`config.mk`:
```
export PLATFORM = asap7
export DESIGN_NAME = timer_counter_flat
export DESIGN_NICKNAME = d
export VERILOG_FILES = /design/src/rtl/timer_counter_if.sv /design/src/rtl/timer_counter.sv /design/src/flat_wrapper.sv
export SDC_FILE = /design/constraint.sdc
export NUM_CORES = 1
export LEC_CHECK = 0
export BUFFER_PORTS_ARGS = -buffer_cell BUFx2_ASAP7_75t_R
export CORE_MARGIN = 1
export CORE_UTILIZATION = 31
export CORNER = WC
export DETAILED_ROUTE_END_ITERATION = 10
export SLEW_MARGIN = 25
export SYNTH_ARGS = -nofsm -noshare
export SYNTH_HDL_FRONTEND = slang
export SYNTH_SLANG_ARGS = --single-unit
```
`constraint.sdc`:
```
# times in ps, capacitances in fF
create_clock -name i_clk -period 1395 [get_ports i_clk]
set_input_delay 69.75 -clock i_clk [delete_from_list [all_inputs] [get_ports i_clk]]
set_output_delay 69.75 -clock i_clk [all_outputs]
set_load 1 [all_outputs]
```
`src/rtl/timer_counter_if.sv`:
```
// Control/status bundle for timer_counter: the master drives configuration
// and strobes, and the slave (the counter) returns count and event flags.
interface timer_counter_if #(
    parameter int DATA_WIDTH      = 16,
    parameter int PRESCALER_WIDTH = 8
);
    logic                       i_en;
    logic                       i_le;
    logic [DATA_WIDTH-1:0]      i_data;
    logic                       i_dir;
    logic [1:0]                 i_mode;
    logic [DATA_WIDTH-1:0]      i_limit;
    logic [PRESCALER_WIDTH-1:0] i_prescale;
    logic [DATA_WIDTH-1:0]      i_compare;
    logic                       i_clr_flags;
    logic [DATA_WIDTH-1:0]      o_data;
    logic                       o_tc;
    logic                       o_match;
    logic                       o_ovf;
    logic                       o_running;

    modport master (
        output i_en, i_le, i_data, i_dir, i_mode, i_limit, i_prescale,
               i_compare, i_clr_flags,
        input  o_data, o_tc, o_match, o_ovf, o_running
    );

    modport slave (
        input  i_en, i_le, i_data, i_dir, i_mode, i_limit, i_prescale,
               i_compare, i_clr_flags,
        output o_data, o_tc, o_match, o_ovf, o_running
    );
endinterface

```
`src/rtl/timer_counter.sv`:
```
// Up/down timer with prescaler, free-run/modulo/one-shot wrap modes,
// compare-match and terminal-count pulses, and a sticky overflow flag.
module timer_counter #(
    parameter int DATA_WIDTH      = 16,
    parameter int PRESCALER_WIDTH = 8
) (
    input  logic            i_clk,
    input  logic            i_rst,
    timer_counter_if.slave  bus
);
    typedef enum logic [1:0] {
        MODE_FREE    = 2'b00,
        MODE_MODULO  = 2'b01,
        MODE_ONESHOT = 2'b10,
        MODE_RSVD    = 2'b11
    } mode_e;

    localparam logic [DATA_WIDTH-1:0] ALL_ONES = '1;

    logic [PRESCALER_WIDTH-1:0] pcnt;
    logic [DATA_WIDTH-1:0]      count;
    logic                       tc;
    logic                       match;
    logic                       ovf;
    logic                       running;

    mode_e                 mode;
    logic                  tick;
    logic                  step;
    logic                  term;
    logic                  expire;
    logic [DATA_WIDTH-1:0] next_count;

    assign mode = mode_e'(bus.i_mode);

    // NOTE: every signal gets a default at the top of always_comb so no path
    // leaves it unassigned; otherwise synthesis infers a latch.
    always_comb begin
        next_count = count;
        expire     = 1'b0;
        tick       = bus.i_en && (pcnt == bus.i_prescale);
        step       = tick && ((mode != MODE_ONESHOT) || running);

        if (bus.i_dir)
            term = (count == '0);
        else if (mode == MODE_MODULO || mode == MODE_ONESHOT)
            term = (count >= bus.i_limit);
        else
            term = (count == ALL_ONES);

        if (!term) begin
            next_count = bus.i_dir ? count - DATA_WIDTH'(1) : count + DATA_WIDTH'(1);
        end else begin
            case (mode)
                MODE_MODULO:  next_count = bus.i_dir ? bus.i_limit : '0;
                MODE_ONESHOT: expire     = 1'b1;  // count holds at its terminal value
                default:      next_count = bus.i_dir ? ALL_ONES : '0;
            endcase
        end
    end

    // NOTE: reset is synchronous and active-low, so it lives inside the
    // clocked branch rather than in the sensitivity list.
    // NOTE: sequential state uses non-blocking assignments only, so every
    // register sees the pre-edge values of its neighbours.
    always_ff @(posedge i_clk) begin
        if (!i_rst) begin
            pcnt    <= '0;
            count   <= '0;
            tc      <= 1'b0;
            match   <= 1'b0;
            ovf     <= 1'b0;
            running <= 1'b1;
        end else begin
            tc    <= 1'b0;
            match <= 1'b0;
            if (bus.i_le) begin
                count   <= bus.i_data;
                pcnt    <= '0;
                running <= 1'b1;
                match   <= (bus.i_data == bus.i_compare);
            end else begin
                if (bus.i_en)
                    pcnt <= tick ? '0 : pcnt + PRESCALER_WIDTH'(1);
                if (step) begin
                    count <= next_count;
                    tc    <= term;
                    match <= !expire && (next_count == bus.i_compare);
                    if (expire)
                        running <= 1'b0;
                end
            end

            // A terminal step beats a simultaneous clear request.
            if (!bus.i_le && step && term)
                ovf <= 1'b1;
            else if (bus.i_clr_flags)
                ovf <= 1'b0;
        end
    end

    assign bus.o_data    = count;
    assign bus.o_tc      = tc;
    assign bus.o_match   = match;
    assign bus.o_ovf     = ovf;
    assign bus.o_running = running;

endmodule

```
`src/flat_wrapper.sv`:
```
// flat-port wrapper written by rule: the top's interface ports become plain ports
module timer_counter_flat 
#(
    parameter int DATA_WIDTH      = 16,
    parameter int PRESCALER_WIDTH = 8
)
  (i_clk, i_rst, bus_i_en, bus_i_le, bus_i_data, bus_i_dir, bus_i_mode, bus_i_limit, bus_i_prescale, bus_i_compare, bus_i_clr_flags, bus_o_data, bus_o_tc, bus_o_match, bus_o_ovf, bus_o_running);
  timer_counter_if #(.DATA_WIDTH(DATA_WIDTH), .PRESCALER_WIDTH(PRESCALER_WIDTH)) bus_i ();
  input  logic i_clk;
  input  logic i_rst;
  input wire logic [$bits(bus_i.i_en)-1:0] bus_i_en;
  input wire logic [$bits(bus_i.i_le)-1:0] bus_i_le;
  input wire logic [$bits(bus_i.i_data)-1:0] bus_i_data;
  input wire logic [$bits(bus_i.i_dir)-1:0] bus_i_dir;
  input wire logic [$bits(bus_i.i_mode)-1:0] bus_i_mode;
  input wire logic [$bits(bus_i.i_limit)-1:0] bus_i_limit;
  input wire logic [$bits(bus_i.i_prescale)-1:0] bus_i_prescale;
  input wire logic [$bits(bus_i.i_compare)-1:0] bus_i_compare;
  input wire logic [$bits(bus_i.i_clr_flags)-1:0] bus_i_clr_flags;
  output wire logic [$bits(bus_i.o_data)-1:0] bus_o_data;
  output wire logic [$bits(bus_i.o_tc)-1:0] bus_o_tc;
  output wire logic [$bits(bus_i.o_match)-1:0] bus_o_match;
  output wire logic [$bits(bus_i.o_ovf)-1:0] bus_o_ovf;
  output wire logic [$bits(bus_i.o_running)-1:0] bus_o_running;
  assign bus_i.i_en = bus_i_en;
  assign bus_i.i_le = bus_i_le;
  assign bus_i.i_data = bus_i_data;
  assign bus_i.i_dir = bus_i_dir;
  assign bus_i.i_mode = bus_i_mode;
  assign bus_i.i_limit = bus_i_limit;
  assign bus_i.i_prescale = bus_i_prescale;
  assign bus_i.i_compare = bus_i_compare;
  assign bus_i.i_clr_flags = bus_i_clr_flags;
  assign bus_o_data = bus_i.o_data;
  assign bus_o_tc = bus_i.o_tc;
  assign bus_o_match = bus_i.o_match;
  assign bus_o_ovf = bus_i.o_ovf;
  assign bus_o_running = bus_i.o_running;
  timer_counter #(.DATA_WIDTH(DATA_WIDTH), .PRESCALER_WIDTH(PRESCALER_WIDTH)) u_core (.i_clk(i_clk), .i_rst(i_rst), .bus(bus_i));
endmodule
```
==> results of run 1 <==
-- where the power goes --
group / leakage (nW) / total, mW / switching, mW / internal (mW)
logic: 573 / 0.0326 / 0.0141 / 0.0179
clock network: 6.01 / 0.00962 / 0.00629 / 0.00333
registers: 75.0 / 0.0214 / 0.00213 / 0.0192
-- how the worst max path moves through the flow --
| stage | start | to | cells past startpoint |
|---|---|---|---|
| after global placement | bus_i_dir | u_core.bus.o_match$_SDFF_PN0_ | 13 |
| after detailed placement | bus_i_dir | u_core.bus.o_match$_SDFF_PN0_ | 11 |
| final | u_core.bus.o_data[4]$_SDFFE_PN0P_ | u_core.bus.o_match$_SDFF_PN0_ | 10 |
| after CTS | u_core.bus.o_data[4]$_SDFFE_PN0P_ | u_core.bus.o_match$_SDFF_PN0_ | 10 |
| after global routing | u_core.bus.o_data[4]$_SDFFE_PN0P_ | u_core.bus.o_match$_SDFF_PN0_ | 10 |
| after floorplan | bus_i_dir | u_core.bus.o_match$_SDFF_PN0_ | 15 |
-- cell families after synthesis --
kind of cell | Yosys count | share of synthesized area, %
flip-flops | 28 | 15.1
buffers and inverters | 82 | 9.39
AO/OA/AOI/OAI | 148 | 32.8
adder cells (fa/ha/maj) | 5 | 1.35
AND/OR/NAND/NOR | 132 | 23.1
XOR/XNOR | 61 | 18.2
-- sequential cells by signal, summed over array words and instances (netlist names) --
register / cells
u_core.bus.o_match: 1
u_core.bus.o_running: 1
u_core.bus.o_tc: 1
u_core.bus.o_data: 16
u_core.bus.o_ovf: 1
u_core.pcnt: 8
-- routing by layer --
metal	wire (microns)	GRT usage [%]
M6	0	0
M7	0	0
M3	697	15.0
M4	190	2.85
M5	57	1.69
M2	620	19.1
-- cell type report --
cell class,count,area share [%]
sequential,28,13.6
timing repair buffer,85,10.3
clock buffer,3,0.509
tap,96,4.65
clock inverter,1,0.121
inverter,45,3.27
multi-input combinational,346,67.6
-- metrics by stage --
stage | hold WS, ps | power [mW] | util [%]
4_1_cts | 20.8 | 0.0635 | 35.4
3_3_place_gp | 101 | 0.0544 | 35.2
6_report | 20.4 | 0.0636 | 35.4
3_5_place_dp | 100 | 0.0544 | 35.2
5_1_grt | 21.8 | 0.0657 | 35.4
2_1_floorplan | 74.6 | 0.0478 | -
-- worst min-delay path, delay by kind of cell --
kind	cells	cell delay (ps)
AOI/OAI and AO/OA	1	33
buffers and inverters	2	28
-- Yosys cell counts --
| master | number | share of area (%) |
|---|---|---|
| AO222x2 | 1 | 0.32 |
| AO32x1 | 6 | 1.3 |
| XNOR2x2 | 53 | 16 |
| AND5x1 | 8 | 1.7 |
| AOI21x1 | 9 | 1.9 |
| OA211x2 | 12 | 2.6 |
| AO22x1 | 23 | 5.6 |
| OAI21x1 | 16 | 3.5 |
| AOI22x1 | 2 | 0.54 |
| OA22x2 | 4 | 1.1 |
| OR2x2 | 12 | 1.9 |
| AND3x1 | 16 | 2.6 |
| OA222x2 | 1 | 0.32 |
| OA21x2 | 16 | 3.0 |
| OR5x1 | 9 | 1.9 |
| AO21x1 | 36 | 5.8 |
| BUFx3 | 7 | 1.1 |
| OR3x1 | 13 | 2.1 |
| AO211x2 | 2 | 0.87 |
| MAJx2 | 4 | 0.97 |
| OR4x1 | 11 | 2.1 |
| NOR2x1 | 7 | 1.1 |
| BUFx6f | 4 | 1.1 |
| AO221x1 | 13 | 3.5 |
| INVx1 | 45 | 3.7 |
| OA33x2 | 1 | 0.27 |
| NOR3x1 | 1 | 0.30 |
| AOI221x1 | 2 | 0.76 |
| FAx1 | 1 | 0.38 |
| NAND2x1 | 7 | 1.1 |
| XOR2x2 | 5 | 1.5 |
| AOI211x1 | 4 | 1.3 |
| XNOR2x1 | 3 | 0.97 |
| AND4x1 | 13 | 2.5 |
| BUFx2 | 26 | 3.5 |
| DFFHQNx1 | 28 | 15 |
| AND2x2 | 35 | 5.7 |
==> results by stage, run 1 <==
Place:
- The placed instances occupy a cell area of 59.8 sq um.
- The worst setup timing slack at the placement stage is 595 ps.
- Buffers placed on the I/O ports in this run total 83.
- Routability-driven placement finished with a final weighted congestion of 0.586.
- Once placement completed, the tool counted placed cells totaling 600.
- Detailed placement finished with a half-perimeter wire length of 1.24 mm.

Timing:
- The setup TNS is 0 ps.
- The final setup slack of the worst path is 580 ps.
- The count of final max-slew check failures came to 0.
- The total setup violations reported at the end of the flow is 0.
- The worst-case clock skew is 5.78 ps.
- Setup repair after global routing left no endpoint under its margin.
- The final period utilization is 58.4%.
- The timing-limited maximum frequency is 1.23 GHz.
- Counting I/O delays and the setup requirement, the final critical path takes 815 ps.
- The transition time at the pin with the least slew margin is 224 ps.
- The worst slew slack as a fraction of its limit is 29.9%.
- The count of endpoints failing hold in the final timing report is 0.

Floorplan:
- For this configuration, the core starts out at a cell density of 31.7%.
- The die area is 231 sq um.
- The count of pins on the block boundary is 84.
- The die is 15.2 microns wide.
- The floorplan step defined a core boundary enclosing 170 sq um.
- The number of rows in the core area is 48.
- In this run the vertical extent of the chip is 15.2 microns.

Clock network:
- In this run the post-CTS setup repair buffer count came out at 0.
- Clock latency on the worst-skew pair, taken at its later pin, is 83 ps.
- The maximum clock insertion buffer count is 2.
- The H-tree level count is 1.
- TritonCTS built the clock tree.
- After clock tree synthesis, the clock-pin slew on the worst setup and hold paths is 49 ps.
- Clock tree synthesis inserted a total of 3 buffers.
- The CTS sink count is 28.
- The count of instances resized after the clock tree is built is 0.
- The clock tree root driver cell is BUFx4.
- The number of hold-repair buffers added at the cts stage is 0.

Detailed routing:
- The wire length reported by the detailed router is 1.57 mm.
- The detailed router placed 4788 vias in this run.
- The routed length per placed instance is 2.59 microns.
- The via count normalized by instance count is 7.93.
- The detailed router finished its first iteration with 89 violations.
- The first-pass iteration count of the detailed router is 4.
- For this run, design rule violations remaining after detail routing come to 0.
- The remaining number of nets flagged by the antenna check after routing is 0.

Critical path:
- In this run the critical register-to-register path is captured at u_core.bus.o_match$_SDFF_PN0_.
- The kind of capture point of the worst setup path is a flop.
- The maximum single-stage delay on the critical path is 178 ps.
- The maximum net fanout on the critical path is 19.
- The cell depth of the worst flop-to-flop path is 10.
- The kind of cell with the highest combined delay along the critical path is simple AND/OR/NAND/NOR gates.
- In this run the register-to-register setup slack is 580 ps.
- STA classifies the critical path startpoint as a flop.
- STA puts the critical path data required time at 1459 ps.
- The signal on the critical path passes through OR5x1 > OR2x2 > OA21x2 > AND4x1 > AO21x1 > AND2x2 > AO221x1 > XNOR2x2 > AND5x1 > AO32x1.
- The slowest cell on the critical path is DFFHQNx1.
- The critical path is of the reg -> reg type.
- In this run the critical register-to-register path is launched from u_core.bus.o_data[4]$_SDFFE_PN0P_.
- The critical path data arrival time is 879 ps.
- The number of buffers and inverters on the critical path is 0.

Finish:
- Registers take 8.16 sq um.
- The library cells used most frequently in the layout, excluding fill and tap cells, are BUFx2, XNOR2x2, INVx1.
- The synthesis-to-finish area growth is 11.7%.
- The area used by multi-input combinational logic is 40.7 sq um.
- The final instance area is 60.2 sq um.
- The antenna diode count is 0.
- The layout has 869 filler cells.
- The fraction of final layout cells sized beyond drive strength 1 is 46.3%.
- The finished layout holds 604 standard cells, fillers aside.
- The final net count is 574.
- The library cell used most frequently in the layout, excluding fill and tap cells, is BUFx2.

Synth:
- The total of warnings raised by yosys is 1.
- After technology mapping, the gate count stands at 456.
- The share of synthesized area occupied by flip-flops and latches is 15.1%.
- The synthesized cell area is 53.9 sq um.
- The synthesized design contains 28 register bits.
- After synthesis, the netlist uses 37 different library cells.
- Averaged over all synthesized cells, the footprint is 0.118 sq um.
- The number of nets produced by synthesis is 521.

Global route:
- The total overflow reported by the global router is 0.
- The number of global-route vias before repair is 4291.
- Entering global routing, the biggest net connects 34 pins.
- The global-route wire length before repair is 2.31 mm.
- Global routing used 7.94% of the available tracks across all layers.

Hold path:
- The number of cells on the worst hold path is 3.
- The critical hold path startpoint is bus_i_clr_flags.
- The min-delay analysis places its worst path in the category in -> reg.
- The worst hold endpoint is u_core.bus.o_ovf$_SDFFE_PN0P_.

Power:
- The analysis attributes to cell leakage a power of 654 nW.
- The largest voltage drop on the vdd net is 0.420 mV.
- In this run the power density over the cells is 1060 nW/um^2.

Run:
- The number of max-cap violations is 0.

Outcome:
- The flow ran to the end, and the final reports show no timing, DRC or antenna violations.
Note: power is estimated with default switching activity, not from simulation.
==> run 2: changes to the inputs <==
==> constraint.sdc (replaced) <==
# times in ps, capacitances in fF
create_clock -name i_clk -period 720 [get_ports i_clk]
set_input_delay 36 -clock i_clk [delete_from_list [all_inputs] [get_ports i_clk]]
set_output_delay 36 -clock i_clk [all_outputs]
set_load 1 [all_outputs]
==> results by stage, run 2 (synthesized netlist as in run 1, its figures left out) <==
Critical path:
- The cell depth of the worst flop-to-flop path is 11 (+1).
- The number of buffers and inverters on the critical path is 1 (+1).
- The worst setup path is launched from a flop.
- The launch instance of the worst register-to-register path is u_core.bus.o_data[12]$_SDFFE_PN0P_.
- The most critical setup path has its startpoint at u_core.bus.o_data[12]$_SDFFE_PN0P_.
- The worst reg-to-reg setup slack is 18 ps (-563 ps).
- The cell count along the critical path is 11 (+1).
- The family with the most delay on the worst path is simple AND/OR/NAND/NOR gates.
- The critical path data arrival time is 771 ps (-108 ps).
- The signal on the critical path passes through XNOR2x1 > OR5x1 > OR5x1 > AO21x1 > AO21x1 > BUFx6f > AO21x1 > XOR2x2 > AND4x1 > AND5x1 > AO32x1.
- The maximum single-stage delay on the critical path is 109 ps (-69 ps).
- The last element of the critical path is u_core.bus.o_match$_SDFF_PN0_.
- The start-to-end type of the worst setup path is reg -> reg.
- Counting stages on the worst path, the most repeated cell is AO21x1.
- The data required time at the worst endpoint is 788 ps (-671 ps).
- The endpoint of the worst-slack reg-to-reg timing path is u_core.bus.o_match$_SDFF_PN0_.
- STA classifies the critical path endpoint as a flop.
- The maximum net fanout on the critical path is 14 (-5).
- The largest individual stage delay along the critical path comes from the cell DFFHQNx1.

Clock network:
- The clock-pin transition on the worst setup and hold timing paths is 49 ps (about the same).
- The clock latency on the worst-skew pair was 83 ps (about the same).
- The CTS sink count came to 28 (unchanged).
- The clock tree root driver cell is BUFx4.
- The H-tree level count is 1 (unchanged).
- The number of buffers created by CTS is 3 (unchanged).
- The CTS tree is done.
- The maximum clock insertion buffer count is 2 (unchanged).

Floorplan:
- The die span in x is 15.2 microns (unchanged).
- The number of rows in the core area is 48 (unchanged).
- The die area is 231 sq um (unchanged).
- The vertical die dimension is 15.2 microns (unchanged).
- The count of pins on the block boundary is 84 (unchanged).
- The core box area is 170 sq um (unchanged).
- The initial standard-cell utilization of the core is 31.7% (unchanged).

Global route:
- The overall track demand over capacity in global routing came to 8.36% (+0.41 points).
- The global-route wire length before repair was 2.42 mm (+4.8%).
- The total overflow reported by the global router is 0 (unchanged).
- The number of global-route vias before repair is 4449 (+3.7%).
- The maximum number of pins on one net before global-route repair is 26 (-24%).

Finish:
- The top cell types in the final layout, fill and taps aside, are BUFx2, XNOR2x2, INVx1.
- The final net count was 604 (+5.2%).
- The post-layout utilization of the core is 36.8% (+1.4 points).
- The area used by multi-input combinational logic is 40.7 sq um (unchanged).
- From synthesis to final layout, the design area changed by 16.1%.
- The flip-flop count of the largest register after layout is 16 (unchanged).
- The number of fill cells in the layout was 855 (-1.6%).
- The number of non-filler instances in the completed layout is 634 (+5.0%).
- The most frequent standard cell in the layout excluding fill and tap cells is BUFx2.
- The sequential cell area is 8.16 sq um (unchanged).
- The antenna diode count is 0 (unchanged).
- The fraction of final layout cells sized beyond drive strength 1 is 49.3% (+3.0 points).

Timing:
- Setup repair after global routing left no endpoint under its margin.
- The count of final max-slew check failures is 0 (unchanged).
- The count of endpoints failing hold in the final timing report came to 0 (unchanged).
- The final period utilization is 97.6% (+39 points).
- The worst slew slack as a fraction of its limit is 47.3% (+17 points).
- The timing-limited maximum frequency is 1.42 GHz (+16%).
- The total setup violations reported at the end of the flow is 0 (unchanged).
- The worst hold-check slack is 10.3 ps (-10.0 ps).
- The setup TNS is 0 ps (unchanged).
- The time the final worst path needs with I/O delays and setup is 702 ps (-112 ps).
- The transition time at the pin with the least slew margin came to 168 ps (-55.8 ps).
- The worst-case clock skew is 5.08 ps (-0.695 ps).

Detailed routing:
- The routed length per placed instance is 2.58 microns (-0.29%).
- The remaining number of nets flagged by the antenna check after routing came to 0 (unchanged).
- The via count normalized by instance count came to 7.87 (-0.69%).
- The first-pass iteration count of the detailed router came to 4 (unchanged).
- The DRC violation count after routing is 0 (unchanged).
- The violation count after the first detailed-routing iteration is 156 (+75%).
- The vias after detailed routing is 4991 (+4.2%).
- The wire length reported by the detailed router is 1.64 mm (+4.7%).

Outcome:
- The flow ran to the end, and the final reports show no timing, DRC or antenna violations.

Power:
- The largest voltage drop on the vdd net was 0.984 mV (+130%).
- The power density of the placed cells is 2010 nW/um^2 (+90%).
- The leakage power is 702 nW (+7.3%).
- The overall power of the completed layout was 0.126 mW (+98%).

Place:
- The number of buffers inserted by port buffering is 83 (unchanged).
- The final weighted congestion in routability-driven placement is 0.618 (+5.4%).
- The detailed placer's ending HPWL is 1.34 mm (+7.5%).
- The cell total after placement came to 628 (+4.7%).

Hold path:
- The tightest min-delay check is of the in -> reg type.

Run:
- The number of max-cap violations is 0 (unchanged).
## run 2: cell types whose count changed in the layout (fill, tap and decap cells not counted), sizes merged
cell	change
BUF	+30
## run 2: final cells by class
cell class / count / share of cell area, %
sequential: 28 / 13.0
tap: 96 / 4.47
multi-input combinational: 346 / 65.0
clock buffer: 3 / 0.489
timing repair buffer: 115 / 13.7
clock inverter: 1 / 0.116
inverter: 45 / 3.14
## run 2: worst min-delay path by stage
| stage | from | to | slack, ps | depth (start not counted) |
|---|---|---|---|---|
| 4_1_cts | bus_i_en | u_core.pcnt[1]$_SDFFE_PP0P_ | 10 | 4 |
| 5_1_grt | bus_i_data[14] | u_core.bus.o_data[14]$_SDFFE_PN0P_ | 9 | 3 |
| 2_1_floorplan | i_rst | u_core.bus.o_tc$_SDFF_PP0_ | 41 | 1 |
| 6_report | bus_i_clr_flags | u_core.bus.o_ovf$_SDFFE_PN0P_ | 10 | 4 |
| 3_5_place_dp | bus_i_clr_flags | u_core.bus.o_ovf$_SDFFE_PN0P_ | 86 | 3 |
| 3_3_place_gp | bus_i_clr_flags | u_core.bus.o_ovf$_SDFFE_PN0P_ | 86 | 3 |
## run 2: tightest hold or removal path, cell delays in order
cell,delay [ps]
BUFx2,19
BUFx2,23
INVx1,9
AO32x1,34
## run 2: stage by stage
stage               area [sq um]  setup slack, ps
floorplan                   53.9             2.69
CTS                         62.4             13.7
finish                      62.6             17.6
global route                62.6             5.45
detailed placement          62.0             13.5
global placement            62.0             31.1
## run 2: power by group
part	switching [mW]	internal [mW]
Sequential	0.00200	0.0373
Combinational	0.0307	0.0362
Clock	0.0125	0.00646
Total	0.0452	0.0799
## run 2: per-layer routing
layer | wire, microns | global-route usage (%) | up-vias
M1 | - | - | 1821
M2 | 631 | 19.9 | 2723
M3 | 745 | 15.9 | 392
M4 | 205 | 3.09 | 55
M5 | 55 | 1.56 | 0
M6 | 0 | 0 | 0
M7 | 0 | 0 | -
## run 2: repair_timing
item | 4_1_cts | 5_1_grt
setup endpoints to repair | 0 | 1
setup buffers | 0 | 1
resized for setup | 0 | 0
hold buffers | 1 | 0
endpoints found under the hold margin | 1 | 0
==> run 3: changes to the inputs <==
--- a/config.mk
+++ b/config.mk
@@ -5,11 +5,12 @@
 export SDC_FILE = /design/constraint.sdc
 export NUM_CORES = 1
 export LEC_CHECK = 0
-export BUFFER_PORTS_ARGS = -buffer_cell BUFx2_ASAP7_75t_R
 export CORE_MARGIN = 1
 export CORE_UTILIZATION = 31
 export CORNER = WC
 export DETAILED_ROUTE_END_ITERATION = 10
+export DONT_BUFFER_PORTS = 1
+export PLACE_DENSITY = 0.48
 export SLEW_MARGIN = 25
 export SYNTH_ARGS = -nofsm -noshare
 export SYNTH_HDL_FRONTEND = slang
==> constraint.sdc (replaced) <==
# times in ps, capacitances in fF
create_clock -name i_clk -period 720 [get_ports i_clk]
set_input_delay 36 -clock i_clk [delete_from_list [all_inputs] [get_ports i_clk]]
set_output_delay 36 -clock i_clk [all_outputs]
set_load 10 [all_outputs]
==> results by stage, run 3 (synthesized netlist as in run 1, its figures left out) <==
Place:
- The number of buffers inserted by port buffering is 0 (-100%).
- The worst setup timing slack at the placement stage is 11.9 ps (-1.67 ps).
- The cell area after placement came to 56.3 sq um (-9.2%).
- The final weighted congestion in routability-driven placement was 0.560 (-9.3%).
- The detailed placer's ending HPWL is 1.38 mm (+3.6%).

Clock network:
- The clock-pin transition on the worst setup and hold timing paths came to 51 ps (+2 ps).
- The number of buffers created by CTS is 3 (unchanged).
- The maximum clock insertion buffer count is 2 (unchanged).
- The clock tree root driver cell is BUFx4.
- The clock latency on the worst-skew pair is 85 ps (+2 ps).
- The CTS sink count was 28 (unchanged).
- The H-tree level count came to 1 (unchanged).
- TritonCTS built the clock tree.

Detailed routing:
- The wire length reported by the detailed router was 1.73 mm (+5.9%).
- The routed length on M2 is 663 microns (+5.1%).
- The routed length per placed instance is 3.00 microns (+16%).
- The M4 routed wirelength is 210 microns (+2.4%).
- The violation count after the first detailed-routing iteration came to 119 (-24%).
- The DRC violation count after routing is 0 (unchanged).
- The total length of routed M3 wires came to 774 microns (+3.9%).
- The remaining number of nets flagged by the antenna check after routing is 0 (unchanged).
- The vias after detailed routing is 4661 (-6.6%).
- The first-pass iteration count of the detailed router came to 4 (unchanged).
- The via count normalized by instance count is 8.06 (+2.4%).

Floorplan:
- The number of rows in the core area is 48 (unchanged).
- The core box area was 170 sq um (unchanged).
- The count of pins on the block boundary is 84 (unchanged).
- The initial standard-cell utilization of the core is 31.7% (unchanged).
- The vertical die dimension is 15.2 microns (unchanged).
- The die span in x came to 15.2 microns (unchanged).
- The die area is 231 sq um (unchanged).

Global route:
- The total overflow reported by the global router is 0 (unchanged).
- The maximum number of pins on one net before global-route repair was 34 (+31%).
- The overall track demand over capacity in global routing is 8.97% (+0.61 points).
- The global-route wire length before repair was 2.52 mm (+3.9%).
- The number of global-route vias before repair is 4273 (-4.0%).

Critical path:
- The number of buffers and inverters on the critical path is 2 (+1).
- The maximum single-stage delay on the critical path came to 100 ps (-9 ps).
- The critical path data arrival time is 769 ps (-2 ps).
- The maximum net fanout on the critical path is 8 (-6).
- STA classifies the critical path startpoint as a flop.
- The start-to-end type of the worst setup path is reg -> reg.
- The slowest cell on the critical path is DFFHQNx1.
- Traced cell by cell, the critical path runs through BUFx3 > OR3x1 > OR5x1 > OA21x2 > OA21x2 > AOI21x1 > BUFx2 > OAI21x1 > AO221x1 > XNOR2x2 > AND5x1 > AO32x1.
- The data required time at the worst endpoint is 790 ps (+2 ps).
- In this design, the largest share of critical-path delay is due to compound AO/OA/AOI/OAI gates.
- Among the stages of the critical path, the cell type that occurs most often is OA21x2.
- The kind of capture point of the worst setup path is a flop.

Finish:
- The fraction of final layout cells sized beyond drive strength 1 was 43.6% (-5.7 points).
- From synthesis to final layout, the design area changed by 8.25%.
- Leaving out fill and tap cells, the most frequent cell in the layout is BUFx2.
- In the layout the commonest cells are BUFx2, XNOR2x2, INVx1.
- The post-layout utilization of the core was 34.3% (-2.5 points).
- The final net count came to 548 (-9.3%).
- The number of fill cells in the layout came to 879 (+2.8%).
- The flip-flop count of the largest register after layout is 16 (unchanged).
- The final instance area came to 58.3 sq um (-6.8%).
- The antenna diode count is 0 (unchanged).

Timing:
- The worst slew slack as a fraction of its limit is 38.2% (-9.1 points).
- The worst-case clock skew is 7.06 ps (+1.97 ps).
- The total setup violations reported at the end of the flow came to 0 (unchanged).
- The transition time at the pin with the least slew margin is 198 ps (+29.2 ps).
- The time the final worst path needs with I/O delays and setup is 699 ps (-3.56 ps).
- The setup TNS is 0 ps (unchanged).
- Setup repair after global routing left no endpoint under its margin.
- The count of final max-slew check failures is 0 (unchanged).
- The final period utilization is 97.1% (-0.49 points).
- The timing-limited maximum frequency is 1.43 GHz (+0.51%).
- The count of endpoints failing hold in the final timing report is 0 (unchanged).
- The final setup slack of the worst path came to 21.2 ps (+3.56 ps).

Power:
- The overall power of the completed layout came to 0.123 mW (-2.4%).
- The leakage power is 632 nW (-9.9%).
- The largest voltage drop on the vdd net is 0.885 mV (-10%).
- The power density of the placed cells is 2100 nW/um^2 (+4.7%).

Outcome:
- The run finished with clean final reports.

Hold path:
- The worst hold path belongs to the class in -> reg.

Run:
- The number of max-cap violations is 0 (unchanged).
-- run 3: changes by cell type in the layout (fill, tap and decap cells not counted), sizes merged --
cell,change
BUF,-56
-- run 3: power breakdown --
part	internal (mW)	total, mW	switching [mW]
clock network	0.00646	0.0191	0.0127
logic	0.0335	0.0644	0.0303
registers	0.0373	0.0392	0.00192
total	0.0772	0.123	0.0449
-- run 3: final timing paths --
check	cells past startpoint	end	slack (ps)	from
max	12	u_core.bus.o_match$_SDFF_PN0_	21	u_core.bus.o_data[14]$_SDFFE_PN0P_
min	3	u_core.bus.o_data[10]$_SDFFE_PN0P_	5	bus_i_data[10]
max reg2reg	12	u_core.bus.o_match$_SDFF_PN0_	21	u_core.bus.o_data[14]$_SDFFE_PN0P_
min reg2reg	2	u_core.pcnt[3]$_SDFFE_PP0P_	107	u_core.pcnt[3]$_SDFFE_PP0P_
-- run 3: cell type report --
class / count / area, sq um / area share [%]
clock buffer: 3 / 0.306 / 0.525
clock inverter: 1 / 0.0729 / 0.125
inverter: 45 / 1.97 / 3.37
multi-input combinational: 346 / 40.7 / 69.7
sequential: 28 / 8.16 / 14.0
tap: 96 / 2.80 / 4.80
timing repair buffer: 59 / 4.34 / 7.45
-- run 3: through the flow --
step	instances	hold WS [ps]
finish	578	4.54
global route	578	1.10
CTS	575	1.25
detailed placement	551	44.1
global placement	551	43.8
floorplan	456	40.9
-- run 3: repair_timing --
item                                   CTS  global route
resized for setup                        0             1
setup buffers                            0             3
endpoints found under the hold margin   26             0
setup endpoints to repair                0             1
hold buffers                            20             0
-- run 3: per-layer routing --
layer | track usage [%] | share of wire (%) | vias to the layer above
M5 | 2.48 | 5.0 | 0
M4 | 3.93 | 12 | 61
M2 | 20.1 | 38 | 2556
M6 | 0 | 0 | 0
M7 | 0 | 0 | -
M3 | 17.2 | 45 | 335
M1 | - | - | 1709
-- run 3: tightest hold or removal path: cells and delay by family --
| kind | cells | cell delay (ps) |
|---|---|---|
| AO/OA/AOI/OAI | 2 | 55 |
| AND/OR/NAND/NOR | 1 | 27 |
